==> src/rtl/fmax_job_feeder.sv <==
// Job feeder for the find-maximum unit: FIFO of operand entries replayed as start + N valid beats.
// Optional FMAX_FEEDER_ERR_EN adds a sticky err flag (overflow write or job_go while busy).
module fmax_job_feeder #(
  parameter int DEPTH = 8,
  parameter int AW    = 3
) (
  input  logic          clk,
  input  logic          rst,
  input  logic          wr_valid,
  output logic          wr_ready,
  input  logic [7:0]    wr_data_A,
  input  logic [7:0]    wr_data_B,
  input  logic [7:0]    wr_data_C,
  input  logic [7:0]    wr_instruction,
  input  logic [2:0]    wr_select,
  input  logic          job_go,
  input  logic [2:0]    job_count,
  output logic          busy,
  output logic          job_done,
  output logic [AW:0]   fifo_level,
  output logic          start,
  output logic [2:0]    count,
  output logic          valid,
  output logic [7:0]    data_A,
  output logic [7:0]    data_B,
  output logic [7:0]    data_C,
  output logic [7:0]    instruction,
  output logic [2:0]    select
`ifdef FMAX_FEEDER_ERR_EN
  ,
  input  logic          err_clr,
  output logic          err
`endif
);

  localparam int EW = 35;
  localparam logic [AW:0] FULL_LVL = (AW+1)'(DEPTH);

  typedef enum logic [1:0] {IDLE, START, ISSUE, DONE} state_t;

  logic [EW-1:0] mem_q [DEPTH];
  logic [AW-1:0] wr_ptr_q, rd_ptr_q;
  logic [AW:0]   level_q, level_d;
  logic          full, empty, push, pop;

  state_t        state_q, state_d;
  logic [3:0]    cnt_q, cnt_d;
  logic          start_q, start_d;
  logic [2:0]    count_q, count_d;
  logic          valid_q, valid_d;
  logic          done_q, done_d;
  logic          busy_q, busy_d;
  logic [EW-1:0] beat_q, beat_d;

  assign full     = (level_q == FULL_LVL);
  assign empty    = (level_q == '0);
  assign wr_ready = ~full & ~rst;
  assign push     = wr_valid & wr_ready;

  always_ff @(posedge clk) begin
    if (push) mem_q[wr_ptr_q] <= {wr_data_A, wr_data_B, wr_data_C, wr_instruction, wr_select};
  end

  always_comb begin
    level_d = level_q;
    case ({push, pop})
      2'b10:   level_d = level_q + 1'b1;
      2'b01:   level_d = level_q - 1'b1;
      default: level_d = level_q;
    endcase
  end

  // Registered outputs are computed one edge early so each reflects the state it is shown in.
  always_comb begin
    state_d = state_q;
    cnt_d   = cnt_q;
    start_d = 1'b0;
    count_d = count_q;
    valid_d = 1'b0;
    done_d  = 1'b0;
    beat_d  = beat_q;
    pop     = 1'b0;
    case (state_q)
      IDLE: begin
        if (job_go) begin
          state_d = START;
          start_d = 1'b1;
          count_d = job_count;
          cnt_d   = (job_count == 3'd0) ? 4'd8 : {1'b0, job_count};
        end
      end
      START: begin
        state_d = ISSUE;
        pop     = ~empty;
      end
      ISSUE: begin
        if (cnt_q == 4'd0) begin
          state_d = DONE;
          done_d  = 1'b1;
        end else begin
          pop = ~empty;
        end
      end
      DONE:    state_d = IDLE;
      default: state_d = IDLE;
    endcase
    if (pop) begin
      valid_d = 1'b1;
      beat_d  = mem_q[rd_ptr_q];
      cnt_d   = cnt_q - 4'd1;
    end
    busy_d = (state_d != IDLE);
  end

  always_ff @(posedge clk or posedge rst) begin
    if (rst) begin
      wr_ptr_q <= '0;
      rd_ptr_q <= '0;
      level_q  <= '0;
      state_q  <= IDLE;
      cnt_q    <= '0;
      start_q  <= 1'b0;
      count_q  <= '0;
      valid_q  <= 1'b0;
      done_q   <= 1'b0;
      busy_q   <= 1'b0;
      beat_q   <= '0;
    end else begin
      if (push) wr_ptr_q <= wr_ptr_q + 1'b1;
      if (pop)  rd_ptr_q <= rd_ptr_q + 1'b1;
      level_q <= level_d;
      state_q <= state_d;
      cnt_q   <= cnt_d;
      start_q <= start_d;
      count_q <= count_d;
      valid_q <= valid_d;
      done_q  <= done_d;
      busy_q  <= busy_d;
      beat_q  <= beat_d;
    end
  end

`ifdef FMAX_FEEDER_ERR_EN
  logic err_q, err_d, err_set;

  // A set event in the same cycle as err_clr keeps the flag raised.
  always_comb begin
    err_set = (wr_valid & full) | (job_go & (state_q != IDLE));
    err_d   = err_q;
    if (err_set)      err_d = 1'b1;
    else if (err_clr) err_d = 1'b0;
  end

  always_ff @(posedge clk or posedge rst) begin
    if (rst) err_q <= 1'b0;
    else     err_q <= err_d;
  end

  assign err = err_q;
`endif

  assign busy        = busy_q;
  assign job_done    = done_q;
  assign fifo_level  = level_q;
  assign start       = start_q;
  assign count       = count_q;
  assign valid       = valid_q;
  assign data_A      = beat_q[34:27];
  assign data_B      = beat_q[26:19];
  assign data_C      = beat_q[18:11];
  assign instruction = beat_q[10:3];
  assign select      = beat_q[2:0];

endmodule
==> config.mk <==
export PLATFORM = asap7
export DESIGN_NAME = fmax_job_feeder
export DESIGN_NICKNAME = d
export VERILOG_FILES = /design/src/rtl/fmax_job_feeder.sv
export SDC_FILE = /design/constraint.sdc
export NUM_CORES = 1
export LEC_CHECK = 0
export BUFFER_PORTS_ARGS = -buffer_cell BUFx2_ASAP7_75t_R
export CAP_MARGIN = 20
export CORE_MARGIN = 2
export CORE_UTILIZATION = 55
export CORNER = BC
export CTS_CLUSTER_SIZE = 10
export DETAILED_ROUTE_END_ITERATION = 12
export PLACE_DENSITY = 0.83
export SLEW_MARGIN = 20
export SYNTH_ARGS = -nofsm -noshare
export SYNTH_HDL_FRONTEND = slang
export SYNTH_SLANG_ARGS = --single-unit
==> constraint.sdc <==
# times in ps, capacitances in fF
create_clock -name clk -period 200 [get_ports clk]
set_input_delay 20 -clock clk [delete_from_list [all_inputs] [get_ports clk]]
set_output_delay 20 -clock clk [all_outputs]
set_load 1 [all_outputs]
==> results of run 1 <==
[state kept, by name (all words and copies together) (netlist names)]
signal and count:
job_done 1, count 3, state_q 2, cnt_q 4, valid 1, start 1, wr_ptr_q 3, rd_ptr_q 3
mem_q 280, fifo_level 4, beat_q 35, busy 1
[where the power goes]
| part | switching, mW | internal [mW] | total, mW |
|---|---|---|---|
| clock network | 0.910 | 1.08 | 1.99 |
| registers | 1.35 | 5.02 | 6.37 |
| logic | 3.48 | 4.90 | 8.38 |
[cell usage after synthesis]
cell	n	area share [%]
AND2x2_ASAP7_75t_R	2	0.078
AND3x1_ASAP7_75t_R	38	1.5
AND3x4_ASAP7_75t_R	1	0.091
AND4x1_ASAP7_75t_R	6	0.27
AO211x2_ASAP7_75t_R	1	0.10
AO21x1_ASAP7_75t_R	172	6.7
AO21x2_ASAP7_75t_R	10	0.46
AO221x1_ASAP7_75t_R	1	0.065
AO222x2_ASAP7_75t_R	1	0.078
AO22x1_ASAP7_75t_R	1	0.059
AO32x1_ASAP7_75t_R	1	0.052
AOI211x1_ASAP7_75t_R	1	0.078
AOI21x1_ASAP7_75t_R	3	0.16
BUFx12f_ASAP7_75t_R	2	0.23
BUFx2_ASAP7_75t_R	100	3.3
BUFx3_ASAP7_75t_R	8	0.31
BUFx4f_ASAP7_75t_R	4	0.21
BUFx6f_ASAP7_75t_R	12	0.78
DFFASRHQNx1_ASAP7_75t_R	58	9.8
DFFHQNx1_ASAP7_75t_R	280	37
FAx1_ASAP7_75t_R	1	0.091
INVx1_ASAP7_75t_R	206	4.0
INVx2_ASAP7_75t_R	2	0.052
NAND2x1_ASAP7_75t_R	281	11
NAND2x2_ASAP7_75t_R	1	0.065
NOR2x1_ASAP7_75t_R	140	5.5
NOR3x1_ASAP7_75t_R	1	0.072
OA211x2_ASAP7_75t_R	141	7.4
OA21x2_ASAP7_75t_R	149	6.8
OAI21x1_ASAP7_75t_R	1	0.052
OR2x2_ASAP7_75t_R	5	0.20
OR3x1_ASAP7_75t_R	74	2.9
OR4x1_ASAP7_75t_R	6	0.27
OR5x1_ASAP7_75t_R	1	0.052
TIEHIx1_ASAP7_75t_R	1	0.020
XNOR2x2_ASAP7_75t_R	9	0.65
[final timing paths]
kind	slack, ps	start	end	cells past startpoint
worst min register to register	45	mem_q[7][0]	mem_q[7][0]	2
min in group asynchronous	9	rst	fifo_level[2]	6
worst max-delay path	-23	fifo_level[0]	mem_q[1][31]	7
max in group asynchronous	137	rst	beat_q[27]	6
worst max register to register	-23	fifo_level[0]	mem_q[1][31]	7
worst min-delay path	4	wr_data_B[3]	mem_q[7][22]	5
[layer usage]
metal / global-route usage [%] / share of wire, % / vias to the layer above / wire [µm]
M4: 2.27 / 12 / 151 / 625
M2: 23.2 / 32 / 9083 / 1740
M5: 1.85 / 2.6 / 0 / 137
M7: 0 / 0 / - / 0
M3: 23.3 / 53 / 1114 / 2850
M6: 0 / 0 / 0 / 0
M1: - / - / 6310 / -
[cell type report]
type | instances | area share [%]
timing repair buffer | 398 | 16.1
multi-input combinational | 1048 | 39.5
tie | 58 | 0.875
clock buffer | 66 | 3.07
inverter | 208 | 3.17
tap | 148 | 1.49
clock inverter | 3 | 0.0804
sequential | 338 | 35.7
[placed cells by master (no fill, tap or decap), types with 63 or more instances in the layout]
cell	n
BUFx12f_ASAP7_75t_R	63
AO21x1_ASAP7_75t_R	172
NOR2x2_ASAP7_75t_R	138
NAND2x2_ASAP7_75t_R	110
OA21x2_ASAP7_75t_R	149
NAND2x1_ASAP7_75t_R	172
OR3x1_ASAP7_75t_R	74
INVx1_ASAP7_75t_R	205
BUFx6f_ASAP7_75t_R	64
BUFx2_ASAP7_75t_R	236
DFFHQNx1_ASAP7_75t_R	280
OA211x2_ASAP7_75t_R	141
[through the flow]
step | setup slack [ps] | hold slack [ps] | instances | TNS [ps]
2_1_floorplan | -25.1 | 23.6 | 1778 | -1863
3_3_place_gp | -22.9 | 34.4 | 1993 | -1182
3_5_place_dp | -25.3 | 35.1 | 1993 | -1757
4_1_cts | -15.5 | 0.150 | 2256 | -2029
5_1_grt | -25.3 | -0.321 | 2267 | -4973
6_report | -23.5 | 3.66 | 2267 | -3931
[timing repair]
action                                  in CTS  in global routing
gates cloned                                39                  5
hold buffers                               123                  3
pin swaps                                   34                 41
endpoints found under the setup margin     288                324
gates resized for setup                    245                101
hold endpoints to repair                   326                  5
setup buffers                               33                  8
[critical path, cell delays in order (launching register included)]
cell and delay [ps]:
DFFASRHQNx1_ASAP7_75t_R 45, AND3x4_ASAP7_75t_R 27, AO211x2_ASAP7_75t_R 25, OR4x2_ASAP7_75t_R 40, BUFx6f_ASAP7_75t_R 20, BUFx12f_ASAP7_75t_R 17, BUFx6f_ASAP7_75t_R 15, OA21x2_ASAP7_75t_R 16
[cells by family after synthesis]
kind of cell	after synthesis	share of synthesized area (%)
AND/OR/NAND/NOR	556	22.0
AO/OA/AOI/OAI	482	22.0
flip-flops	338	46.4
buffers and inverters	334	8.89
XOR/XNOR	9	0.646
adder cells (fa/ha/maj)	1	0.0914
other	1	0.0196
==> metrics.md, run 1 <==
| Metric | Value |
|---|---|
| Total of max-cap violations | `0` |
| Count of final hold-check violations | `0` |
| Cell area after placement | `245 µm²` |
| Final antenna diode count | `0` |
| Area of all sequential standard cells | `slightly above 100 µm²` |
| Register area share after synthesis | `between 40% and 50%` |
| # rows | `between 70 and 80` |
| Clk slew on worst S/H paths | `between 10 and 15 ps` |
| Clock tree from TritonCTS | `built` |
| Outcome | `finished, violations left` |
| Fraction of final layout cells with drive strength greater than 1 | `49.5%` |
| Final ANT Viol Nets | `0` |
| Initial core utilization | `55.7%` |
| Post-layout nets | `2,136` |
| Worst hold-check path type | `in -> reg` |
| Area of the multi-input gates | `114 µm²` |
| Count of fill cells added during filler insertion | `1,646` |
| Number of slew-limit violations in the final report | `0` |
| Yosys synthesis warning count | `1` |
| 1st-pass router iterations | `5` |
| Number of remaining DRC errors | `0` |
| Die footprint | `583 µm²` |
| First-pass GRT wire length | `8090 µm` |
| Placeable core area | `401 µm²` |
| Total power of the final layout | `16.7 mW` |
| Minimum period implied by the final worst setup slack | `223 ps` |
| Violations in the final reports | `setup timing` |
| Count of input and output buffers | `88` |
| HPWL after DPL | `2960 µm` |
| Cell area after synthesis | `223 µm²` |
| Global-route total usage across every layer | `10.5%` |
| Horizontal extent of the die | `~24 µm` |
| Number of global-route vias before repair | `around 15,000` |
| I/O pin total | `slightly below 90` |
| Crit end category | `flop` |
| Number of buffers on the longest clock path | `3` |
| Setup violations, final | `319` |
| Buffer type at the clock tree root | `BUFx4_ASAP7_75t_R` |
| RSZ-0062 raised after global routing | `true` |
| Area Overhead vs Synth | `29.8%` |
| Core occupancy in the finished layout | `72.3%` |
| Worst clock skew | `5.89 ps` |
| Clock sink count | `338` |
| Maximum achievable frequency | `4480 MHz` |
| Routed length per instance | `about 2.4 µm` |
| Chip height | `24.2 µm` |
| Cts bufs inserted | `41` |
| Standby leakage power | `204 nW` |
| Worst-path maximum fanout | `7` |
| Last weighted congestion value of the routability-driven placer | `0.555` |
| Peak supply drop | `18,300 µV` |
| Largest net degree at the start of global routing | `47` |
| Worst Setup Start Kind | `flop` |
| Crit Path Category | `reg -> reg` |
| Worst EP required | `268 ps` |
| Transition time at the pin with the least slew margin | `156 ps` |
| Final setup margin | `-23.5 ps` |
| PD cells | `57,700 mW/mm²` |
| Sum of routed wire length over all layers | `5350 µm` |
| Flip-flop and latch count after synthesis | `338` |
| Period utilisation layout | `112%` |
| Clock insertion delay at the later pin of the skew report | `76 ps` |
| Critical path data arrival time | `~300 ps` |
| Relative slew slack | `51.3%` |
| Total grt overflow | `0` |
| Initial drt markers | `357` |
| Post-synthesis area per instance | `0.130 µm²` |
| Number of levels in the clock H-tree | `2` |
| Total vias in the final route | `16,700` |
| Post-Syn Instances | `~1,700` |
| Detailed-route vias per instance | `7.35` |
| Unique masters post-synth | `36` |
| Final instance area | `290 µm²` |
No activity file was read; power rests on OpenSTA's default activity.
==> run 2: changes to the inputs <==
ABC_AREA = 1   (was default)
CORE_UTILIZATION = 56   (was 55)
PLACE_DENSITY = 0.84   (was 0.83)
==> run 2 against run 1 <==
- the run still ends with setup timing unresolved
- flip-flop and latch count unchanged
- total power decreased by 7.4%
- synthesized cell count rose by 7.4%
- worst hold slack better by 0.27 ps
- die area up 3.5%
- sequential share of layout area grew 0.86 points
- maximum frequency decreased by 0.16%
- combinational power fell by 4.2%
- final area shrank 2.3%
- via count up 3.0%
- first-iteration DRC count is 7.0% lower
- clock skew rose by 0.14 ps
- critical endpoint is now mem_q[6][24]
==> metrics.md, run 2 <==
| Metric | Value |
|---|---|
| Outcome | `finished, violations left` |
| Violations in the final reports | `setup timing` |
| HPWL after DPL | `3220 µm (+8.9%)` |
| Number of flip-flops in the largest register | `280 (unchanged)` |
| Register area share after synthesis | `43.7% (-2.6 points)` |
| Die footprint | `604 µm² (+3.5%)` |
| Cell type with the largest total area after synthesis | `DFFHQNx1_ASAP7_75t_R` |
| Initial core utilization | `57.2% (+1.5 points)` |
| Worst EP required | `258 ps (-10 ps)` |
| Horizontal extent of the die | `24.6 µm (+1.7%)` |
| Most instantiated cells after synthesis | `AO21x1_ASAP7_75t_R, OAI21x1_ASAP7_75t_R, DFFHQNx1_ASAP7_75t_R` |
| Most frequent cells in the layout | `AO21x1_ASAP7_75t_R, OAI21x1_ASAP7_75t_R, DFFHQNx1_ASAP7_75t_R, INVx1_ASAP7_75t_R, BUFx2_ASAP7_75t_R` |
| PD cells | `54,700 mW/mm² (-5.2%)` |
| Clock insertion delay at the later pin of the skew report | `75 ps (about the same)` |
| Chip height | `24.6 µm (+1.7%)` |
| Final ANT Viol Nets | `0 (unchanged)` |
| Buffer type at the clock tree root | `BUFx4_ASAP7_75t_R` |
| Transition time at the pin with the least slew margin | `182 ps (+26.5 ps)` |
| Critical path data arrival time | `282 ps (-9 ps)` |
| Initial drt markers | `332 (-7.0%)` |
| Number of buffers on the longest clock path | `3 (unchanged)` |
| Number of slew-limit violations in the final report | `0 (unchanged)` |
| Placeable core area | `414 µm² (+3.3%)` |
| Worst hold-check path type | `in -> reg` |
| 1st-pass router iterations | `4 (-1)` |
| Minimum period implied by the final worst setup slack | `224 ps (+0.366 ps)` |
| Final antenna diode count | `0 (unchanged)` |
| Count of input and output buffers | `88 (unchanged)` |
| I/O pin total | `89 (unchanged)` |
| Global-route total usage across every layer | `9.82% (-0.69 points)` |
| Share of Yosys cell area claimed by the top area cell type | `34.5% (-2.1 points)` |
| Post-Place Setup Slack | `-8.07 ps (+17.2 ps)` |
| Standby leakage power | `170 nW (-17%)` |
| Sum of routed wire length over all layers | `5260 µm (-1.6%)` |
| Largest reg by FF count | `mem_q` |
| Period utilisation layout | `112% (+0.18 points)` |
| Most frequent cell after synthesis | `AO21x1_ASAP7_75t_R` |
| Post-synthesis area per instance | `0.128 µm² (-1.2%)` |
| Largest net degree at the start of global routing | `73 (+55%)` |
| Peak supply drop | `17,600 µV (-3.5%)` |
| Unique masters post-synth | `29 (-19%)` |
| # rows | `75 (+1.4%)` |
| Detailed-route vias per instance | `7.35 (about the same)` |
| Routed length per instance | `2.25 µm (-4.5%)` |
| Count of final hold-check violations | `0 (unchanged)` |
| Top FF cell, synth | `DFFHQNx1_ASAP7_75t_R` |
| Worst clock skew | `6.03 ps (+0.141 ps)` |
| Flip-flop and latch count after synthesis | `338 (unchanged)` |
| Registers with the most flip-flops | `mem_q (280), beat_q (35)` |
| Clock tree from TritonCTS | `built` |
| Maximum achievable frequency | `4470 MHz (-0.16%)` |
| Post-synthesis async set-or-reset flop share | `17.2% (unchanged)` |
| Fraction of final layout cells with drive strength greater than 1 | `24.4% (-25 points)` |
| Post-layout nets | `2,204 (+3.2%)` |
| Total vias in the final route | `17,200 (+3.0%)` |
| Count of fill cells added during filler insertion | `1,983 (+20%)` |
| Number of levels in the clock H-tree | `2 (unchanged)` |
| Setup violations, final | `314 (-1.6%)` |
| Crit end category | `flop` |
| Clock sink count | `338 (unchanged)` |
| Worst Setup Start Kind | `flop` |
| Yosys synthesis warning count | `1 (unchanged)` |
| Last weighted congestion value of the routability-driven placer | `0.561 (+0.94%)` |
| Total grt overflow | `0 (unchanged)` |
| Most common cell after layout, fill and taps aside | `AO21x1_ASAP7_75t_R` |
| Cell area after synthesis | `237 µm² (+6.1%)` |
| Worst-path maximum fanout | `16 (+9)` |
| Area Overhead vs Synth | `19.5%` |
| Core occupancy in the finished layout | `68.4% (-3.9 points)` |
| Crit Path Category | `reg -> reg` |
| Area of the multi-input gates | `117 µm² (+2.5%)` |
| Post-Syn Instances | `1,848 (+7.4%)` |
| RSZ-0062 raised after global routing | `true` |
| Area of all sequential standard cells | `104 µm² (unchanged)` |
| Number of global-route vias before repair | `15,900 (+3.6%)` |
| First-pass GRT wire length | `8020 µm (-0.88%)` |
| Number of remaining DRC errors | `0 (unchanged)` |
| Total of max-cap violations | `0 (unchanged)` |
| Synth area leaders | `DFFHQNx1_ASAP7_75t_R, AO21x1_ASAP7_75t_R, OAI21x1_ASAP7_75t_R, DFFASRHQNx1_ASAP7_75t_R, NAND2x1_ASAP7_75t_R` |
| Final setup margin | `-23.8 ps (-0.366 ps)` |
| Relative slew slack | `43.1% (-8.3 points)` |
| Clk slew on worst S/H paths | `13 ps (about the same)` |
| Cts bufs inserted | `40 (-2.4%)` |
==> run 2: worst max-delay path: stages, from the launching register on <==
cell	delay, ps
DFFASRHQNx1_ASAP7_75t_R	50
NAND2x2_ASAP7_75t_R	11
NOR2x2_ASAP7_75t_R	11
AOI21x1_ASAP7_75t_R	12
NAND2x2_ASAP7_75t_R	19
NOR2x2_ASAP7_75t_R	16
NAND2x2_ASAP7_75t_R	24
BUFx10_ASAP7_75t_R	26
NAND2x2_ASAP7_75t_R	10
OAI21x1_ASAP7_75t_R	7
==> run 2: layout make-up <==
type	count	share of cell area, %
clock buffers	62	3.07
clock inverters	4	0.0824
inverters	239	3.74
multi-input cells	1140	41.4
flip-flops and latches	338	36.6
well taps	150	1.54
tie cells	58	0.896
repair buffers	344	12.7
==> run 2: through the flow <==
stage	total power [mW]	TNS, ps	cells	instance area (µm²)	hold WS, ps
4_1_cts	15.2	-2177	2295	274	0.206
5_1_grt	16.0	-5556	2335	283	0.891
6_report	15.5	-3803	2335	283	3.93
2_1_floorplan	11.9	-3610	1905	243	22.3
3_3_place_gp	12.9	-94.7	2115	255	35.7
3_5_place_dp	13.1	-741	2115	255	35.8
==> run 2: final timing paths <==
check,cells past startpoint,slack [ps],to,startpoint
worst max-delay path,9,-24,mem_q[6][24],fifo_level[0]
worst max register to register,9,-24,mem_q[6][24],fifo_level[0]
max in group asynchronous,4,152,beat_q[2],rst
worst min-delay path,6,4,fifo_level[2],wr_valid
worst min register to register,1,38,beat_q[14],beat_q[14]
min in group asynchronous,4,5,fifo_level[2],rst
==> run 2: per-layer routing <==
metal / vias up / wire (µm) / track usage, %
M5: 0 / 120 / 1.72
M7: - / 0 / 0
M4: 116 / 600 / 2.03
M1: 6570 / - / -
M3: 1070 / 2680 / 20.8
M2: 9404 / 1860 / 22.9
M6: 0 / 0 / 0
==> run 2: logic make-up (layout without fill, tap and decap cells) <==
kind of cell | after synthesis | in the layout | share of synthesized area, %
flip-flops | 338 | 338 | 43.7
AO/OA/AOI/OAI | 794 | 794 | 33.8
AND/OR/NAND/NOR | 336 | 338 | 12.7
other | 1 | 58 | 0.0185
buffers and inverters | 371 | 649 | 9.16
XOR/XNOR | 7 | 7 | 0.474
adder cells (fa/ha/maj) | 1 | 1 | 0.0861
==> run 2: where the power goes <==
part | switching [mW] | total [mW] | internal, mW
combinational | 4.49 | 8.03 | 3.53
clock | 0.906 | 1.98 | 1.07
sequential | 0.629 | 5.49 | 4.87
total | 6.03 | 15.5 | 9.47
==> run 2: what timing repair did <==
action                                 CTS  global route
cloned                                   9            18
setup buffers                           11            26
setup endpoints to repair              305           326
pin swaps                               20            42
resized for setup                       42           118
hold buffers                            94             0
endpoints found under the hold margin  318             0
==> run 3: changes to the inputs <==
CORE_UTILIZATION = 62   (was 56)
PLACE_DENSITY = 0.87   (was 0.84)
clock period = 240 ps   (was 200 ps; I/O delays follow)
==> run 3 against run 2 <==
- routed wire length fell by 10%
- clock skew decreased by 1.4 ps
- clock power shrank 21%
- non-clock buffer count decreased by 105
- worst hold slack gained 2.9 ps
- global-route usage up 0.32 points
- critical path depth shrank 3
- the run ends with slew limit, setup timing unresolved
- final area shrank 7.8%
- sequential power decreased by 17%
- cell count fell by 5.2%
==> metrics.md, run 3 (same netlist as run 2, synthesis figures left out) <==
| Metric | Value |
|---|---|
| Number of slew-limit violations in the final report | `71 (+71)` |
| Initial drt markers | `361 (+8.7%)` |
| First-pass GRT wire length | `7630 µm (-4.9%)` |
| Placeable core area | `374 µm² (-9.8%)` |
| Crit Path Category | `reg -> reg` |
| Count of fill cells added during filler insertion | `1,908 (-3.8%)` |
| Critical register-to-register path endpoint | `beat_q[17]` |
| Area of all sequential standard cells | `104 µm² (unchanged)` |
| Period utilisation layout | `151% (+39 points)` |
| Maximum achievable frequency | `2750 MHz (-38%)` |
| Clock tree from TritonCTS | `built` |
| Startpoint of the most critical hold path | `job_count[1]` |
| Area of the multi-input gates | `112 µm² (-4.6%)` |
| Relative slew slack | `-44.6% (-88 points)` |
| Clock insertion delay at the later pin of the skew report | `73 ps (-2 ps)` |
| R2r startpoint | `rd_ptr_q[0]` |
| Largest net degree at the start of global routing | `141 (+93%)` |
| Count of input and output buffers | `88 (unchanged)` |
| RSZ-0062 raised after global routing | `false` |
| Worst Setup Start Kind | `flop` |
| Crit end category | `flop` |
| Number of flip-flops in the largest register | `280 (unchanged)` |
| PD cells | `46,400 mW/mm² (-15%)` |
| I/O pin total | `89 (unchanged)` |
| Detailed-routed wire length on M4 | `522 µm (-13%)` |
| Worst hold-check path type | `in -> reg` |
| Count of final hold-check violations | `0 (unchanged)` |
| Worst clock skew | `4.61 ps (-1.42 ps)` |
| Sum of negative setup slack | `-2427 ps (+1376 ps)` |
| Number of global-route vias before repair | `15,400 (-3.1%)` |
| Minimum period implied by the final worst setup slack | `363 ps (+139 ps)` |
| HPWL after DPL | `2920 µm (-9.4%)` |
| Peak supply drop | `15,200 µV (-14%)` |
| Logic depth of the worst register-to-register path | `6 (-3)` |
| Transition time at the pin with the least slew margin | `463 ps (+281 ps)` |
| Worst EP required | `305 ps (+47 ps)` |
| Most common cell after layout, fill and taps aside | `AO21x1_ASAP7_75t_R` |
| Final setup margin | `-123 ps (-99.3 ps)` |
| Sum of routed wire length over all layers | `4720 µm (-10%)` |
| Global-route total usage across every layer | `10.1% (+0.32 points)` |
| # rows | `71 (-5.3%)` |
| Fraction of final layout cells with drive strength greater than 1 | `16.1% (-8.3 points)` |
| Post-layout nets | `2,097 (-4.9%)` |
| Final ANT Viol Nets | `0 (unchanged)` |
| Total of max-cap violations | `0 (unchanged)` |
| Clk slew on worst S/H paths | `12 ps (about the same)` |
| Core occupancy in the finished layout | `69.9% (+1.5 points)` |
| Total grt overflow | `0 (unchanged)` |
| Detailed-route vias per instance | `7.42 (+0.90%)` |
| Setup violations, final | `28 (-91%)` |
| 1st-pass router iterations | `4 (unchanged)` |
| Hold Path Cell Cnt | `6 (unchanged)` |
| Outcome | `finished, violations left` |
| Initial core utilization | `63.4% (+6.2 points)` |
| Number of placed instances with taps included | `2,058 (-2.7%)` |
| Horizontal extent of the die | `23.6 µm (-4.2%)` |
| Cts bufs inserted | `40 (unchanged)` |
| Registers with the most flip-flops | `mem_q (280), beat_q (35)` |
| Endpoint, Worst Hold | `cnt_q[1]` |
| Standby leakage power | `137 nW (-19%)` |
| Most frequent cells in the layout | `AO21x1_ASAP7_75t_R, OAI21x1_ASAP7_75t_R, DFFHQNx1_ASAP7_75t_R, INVx1_ASAP7_75t_R, NAND2x1_ASAP7_75t_R` |
| Wire length on M2 | `1660 µm (-11%)` |
| Die footprint | `555 µm² (-8.1%)` |
| Number of remaining DRC errors | `0 (unchanged)` |
| Last weighted congestion value of the routability-driven placer | `0.554 (-1.2%)` |
| Number of buffers on the longest clock path | `3 (unchanged)` |
| Largest reg by FF count | `mem_q` |
| Register-to-register path setup slack | `-123 ps (-99 ps)` |
| Total vias in the final route | `16,400 (-4.3%)` |
| Chip height | `23.6 µm (-4.2%)` |
| Final standard cell count with taps included and fillers excluded | `2,214 (-5.2%)` |
| Worst-path maximum fanout | `140 (+124)` |
| Final antenna diode count | `0 (unchanged)` |
| Clock sink count | `338 (unchanged)` |
| M3 Wirelength | `2440 µm (-9.0%)` |
| Critical path data arrival time | `429 ps (+146 ps)` |
| Violations in the final reports | `slew limit, setup timing` |
| Routed length per instance | `2.13 µm (-5.5%)` |
| Area Overhead vs Synth | `10.2%` |
| Buffer type at the clock tree root | `BUFx4_ASAP7_75t_R` |
| Number of levels in the clock H-tree | `2 (unchanged)` |
==> run 3: cell types whose count changed in the layout (fill, tap and decap cells not counted), sizes merged <==
cell	change
BUF	-107
INV	-4
NAND2	-2
==> run 3: worst max-delay path: stages, from the launching register on <==
cell and delay [ps]:
DFFASRHQNx1_ASAP7_75t_R 55, BUFx24_ASAP7_75t_R 34, NAND2x1_ASAP7_75t_R 64, AO21x1_ASAP7_75t_R 23, AOI21x1_ASAP7_75t_R 10, OAI21x1_ASAP7_75t_R 18
OAI21x1_ASAP7_75t_R 10
==> run 3: stage by stage <==
step                      hold WS [ps]  power (mW)  setup WS [ps]  cell area (µm²)
final                             6.85        12.1           -123              261
after global routing              1.98        12.5         0.0791              261
after CTS                        0.115        12.1           2.15              260
after detailed placement          38.2        10.5           1.31              246
after global placement            37.9        10.4           5.66              246
after floorplan                   26.3        9.80           11.9              239
==> run 3: how the worst max path moves through the flow <==
stage / to / from
after floorplan: fifo_level[2] / fifo_level[0]
after global placement: mem_q[6][24] / fifo_level[1]
after detailed placement: mem_q[6][27] / fifo_level[1]
after CTS: mem_q[6][9] / fifo_level[1]
after global routing: mem_q[6][8] / fifo_level[1]
final: beat_q[17] / rd_ptr_q[0]
==> run 3: area by class of cell <==
class / count / share of cell area [%]
clock buffer: 60 / 3.17
tie: 58 / 0.972
inverter: 239 / 4.05
multi-input combinational: 1138 / 42.9
timing repair buffer: 239 / 7.64
tap: 142 / 1.59
sequential: 338 / 39.7
==> run 3: metal layers <==
layer / track usage, % / part of all wire, %
M2: 22.9 / 35
M3: 22.0 / 52
M4: 2.37 / 11
M5: 1.59 / 2.0
M6: 0 / 0
M7: 0 / 0
==> run 3: timing repair <==
action | CTS | global route
pin swaps | 0 | 2
endpoints found under the hold margin | 227 | 5
hold buffers | 86 | 2
setup endpoints to repair | 3 | 100
gates cloned | 0 | 0
setup buffers | 0 | 8
gates resized for setup | 1 | 0
==> run 3: report_power, final <==
| group | leakage (nW) | switching [mW] | internal [mW] |
|---|---|---|---|
| clock | 6.77 | 0.727 | 0.833 |
| sequential | 50.2 | 0.524 | 4.06 |
| combinational | 79.9 | 3.48 | 2.50 |
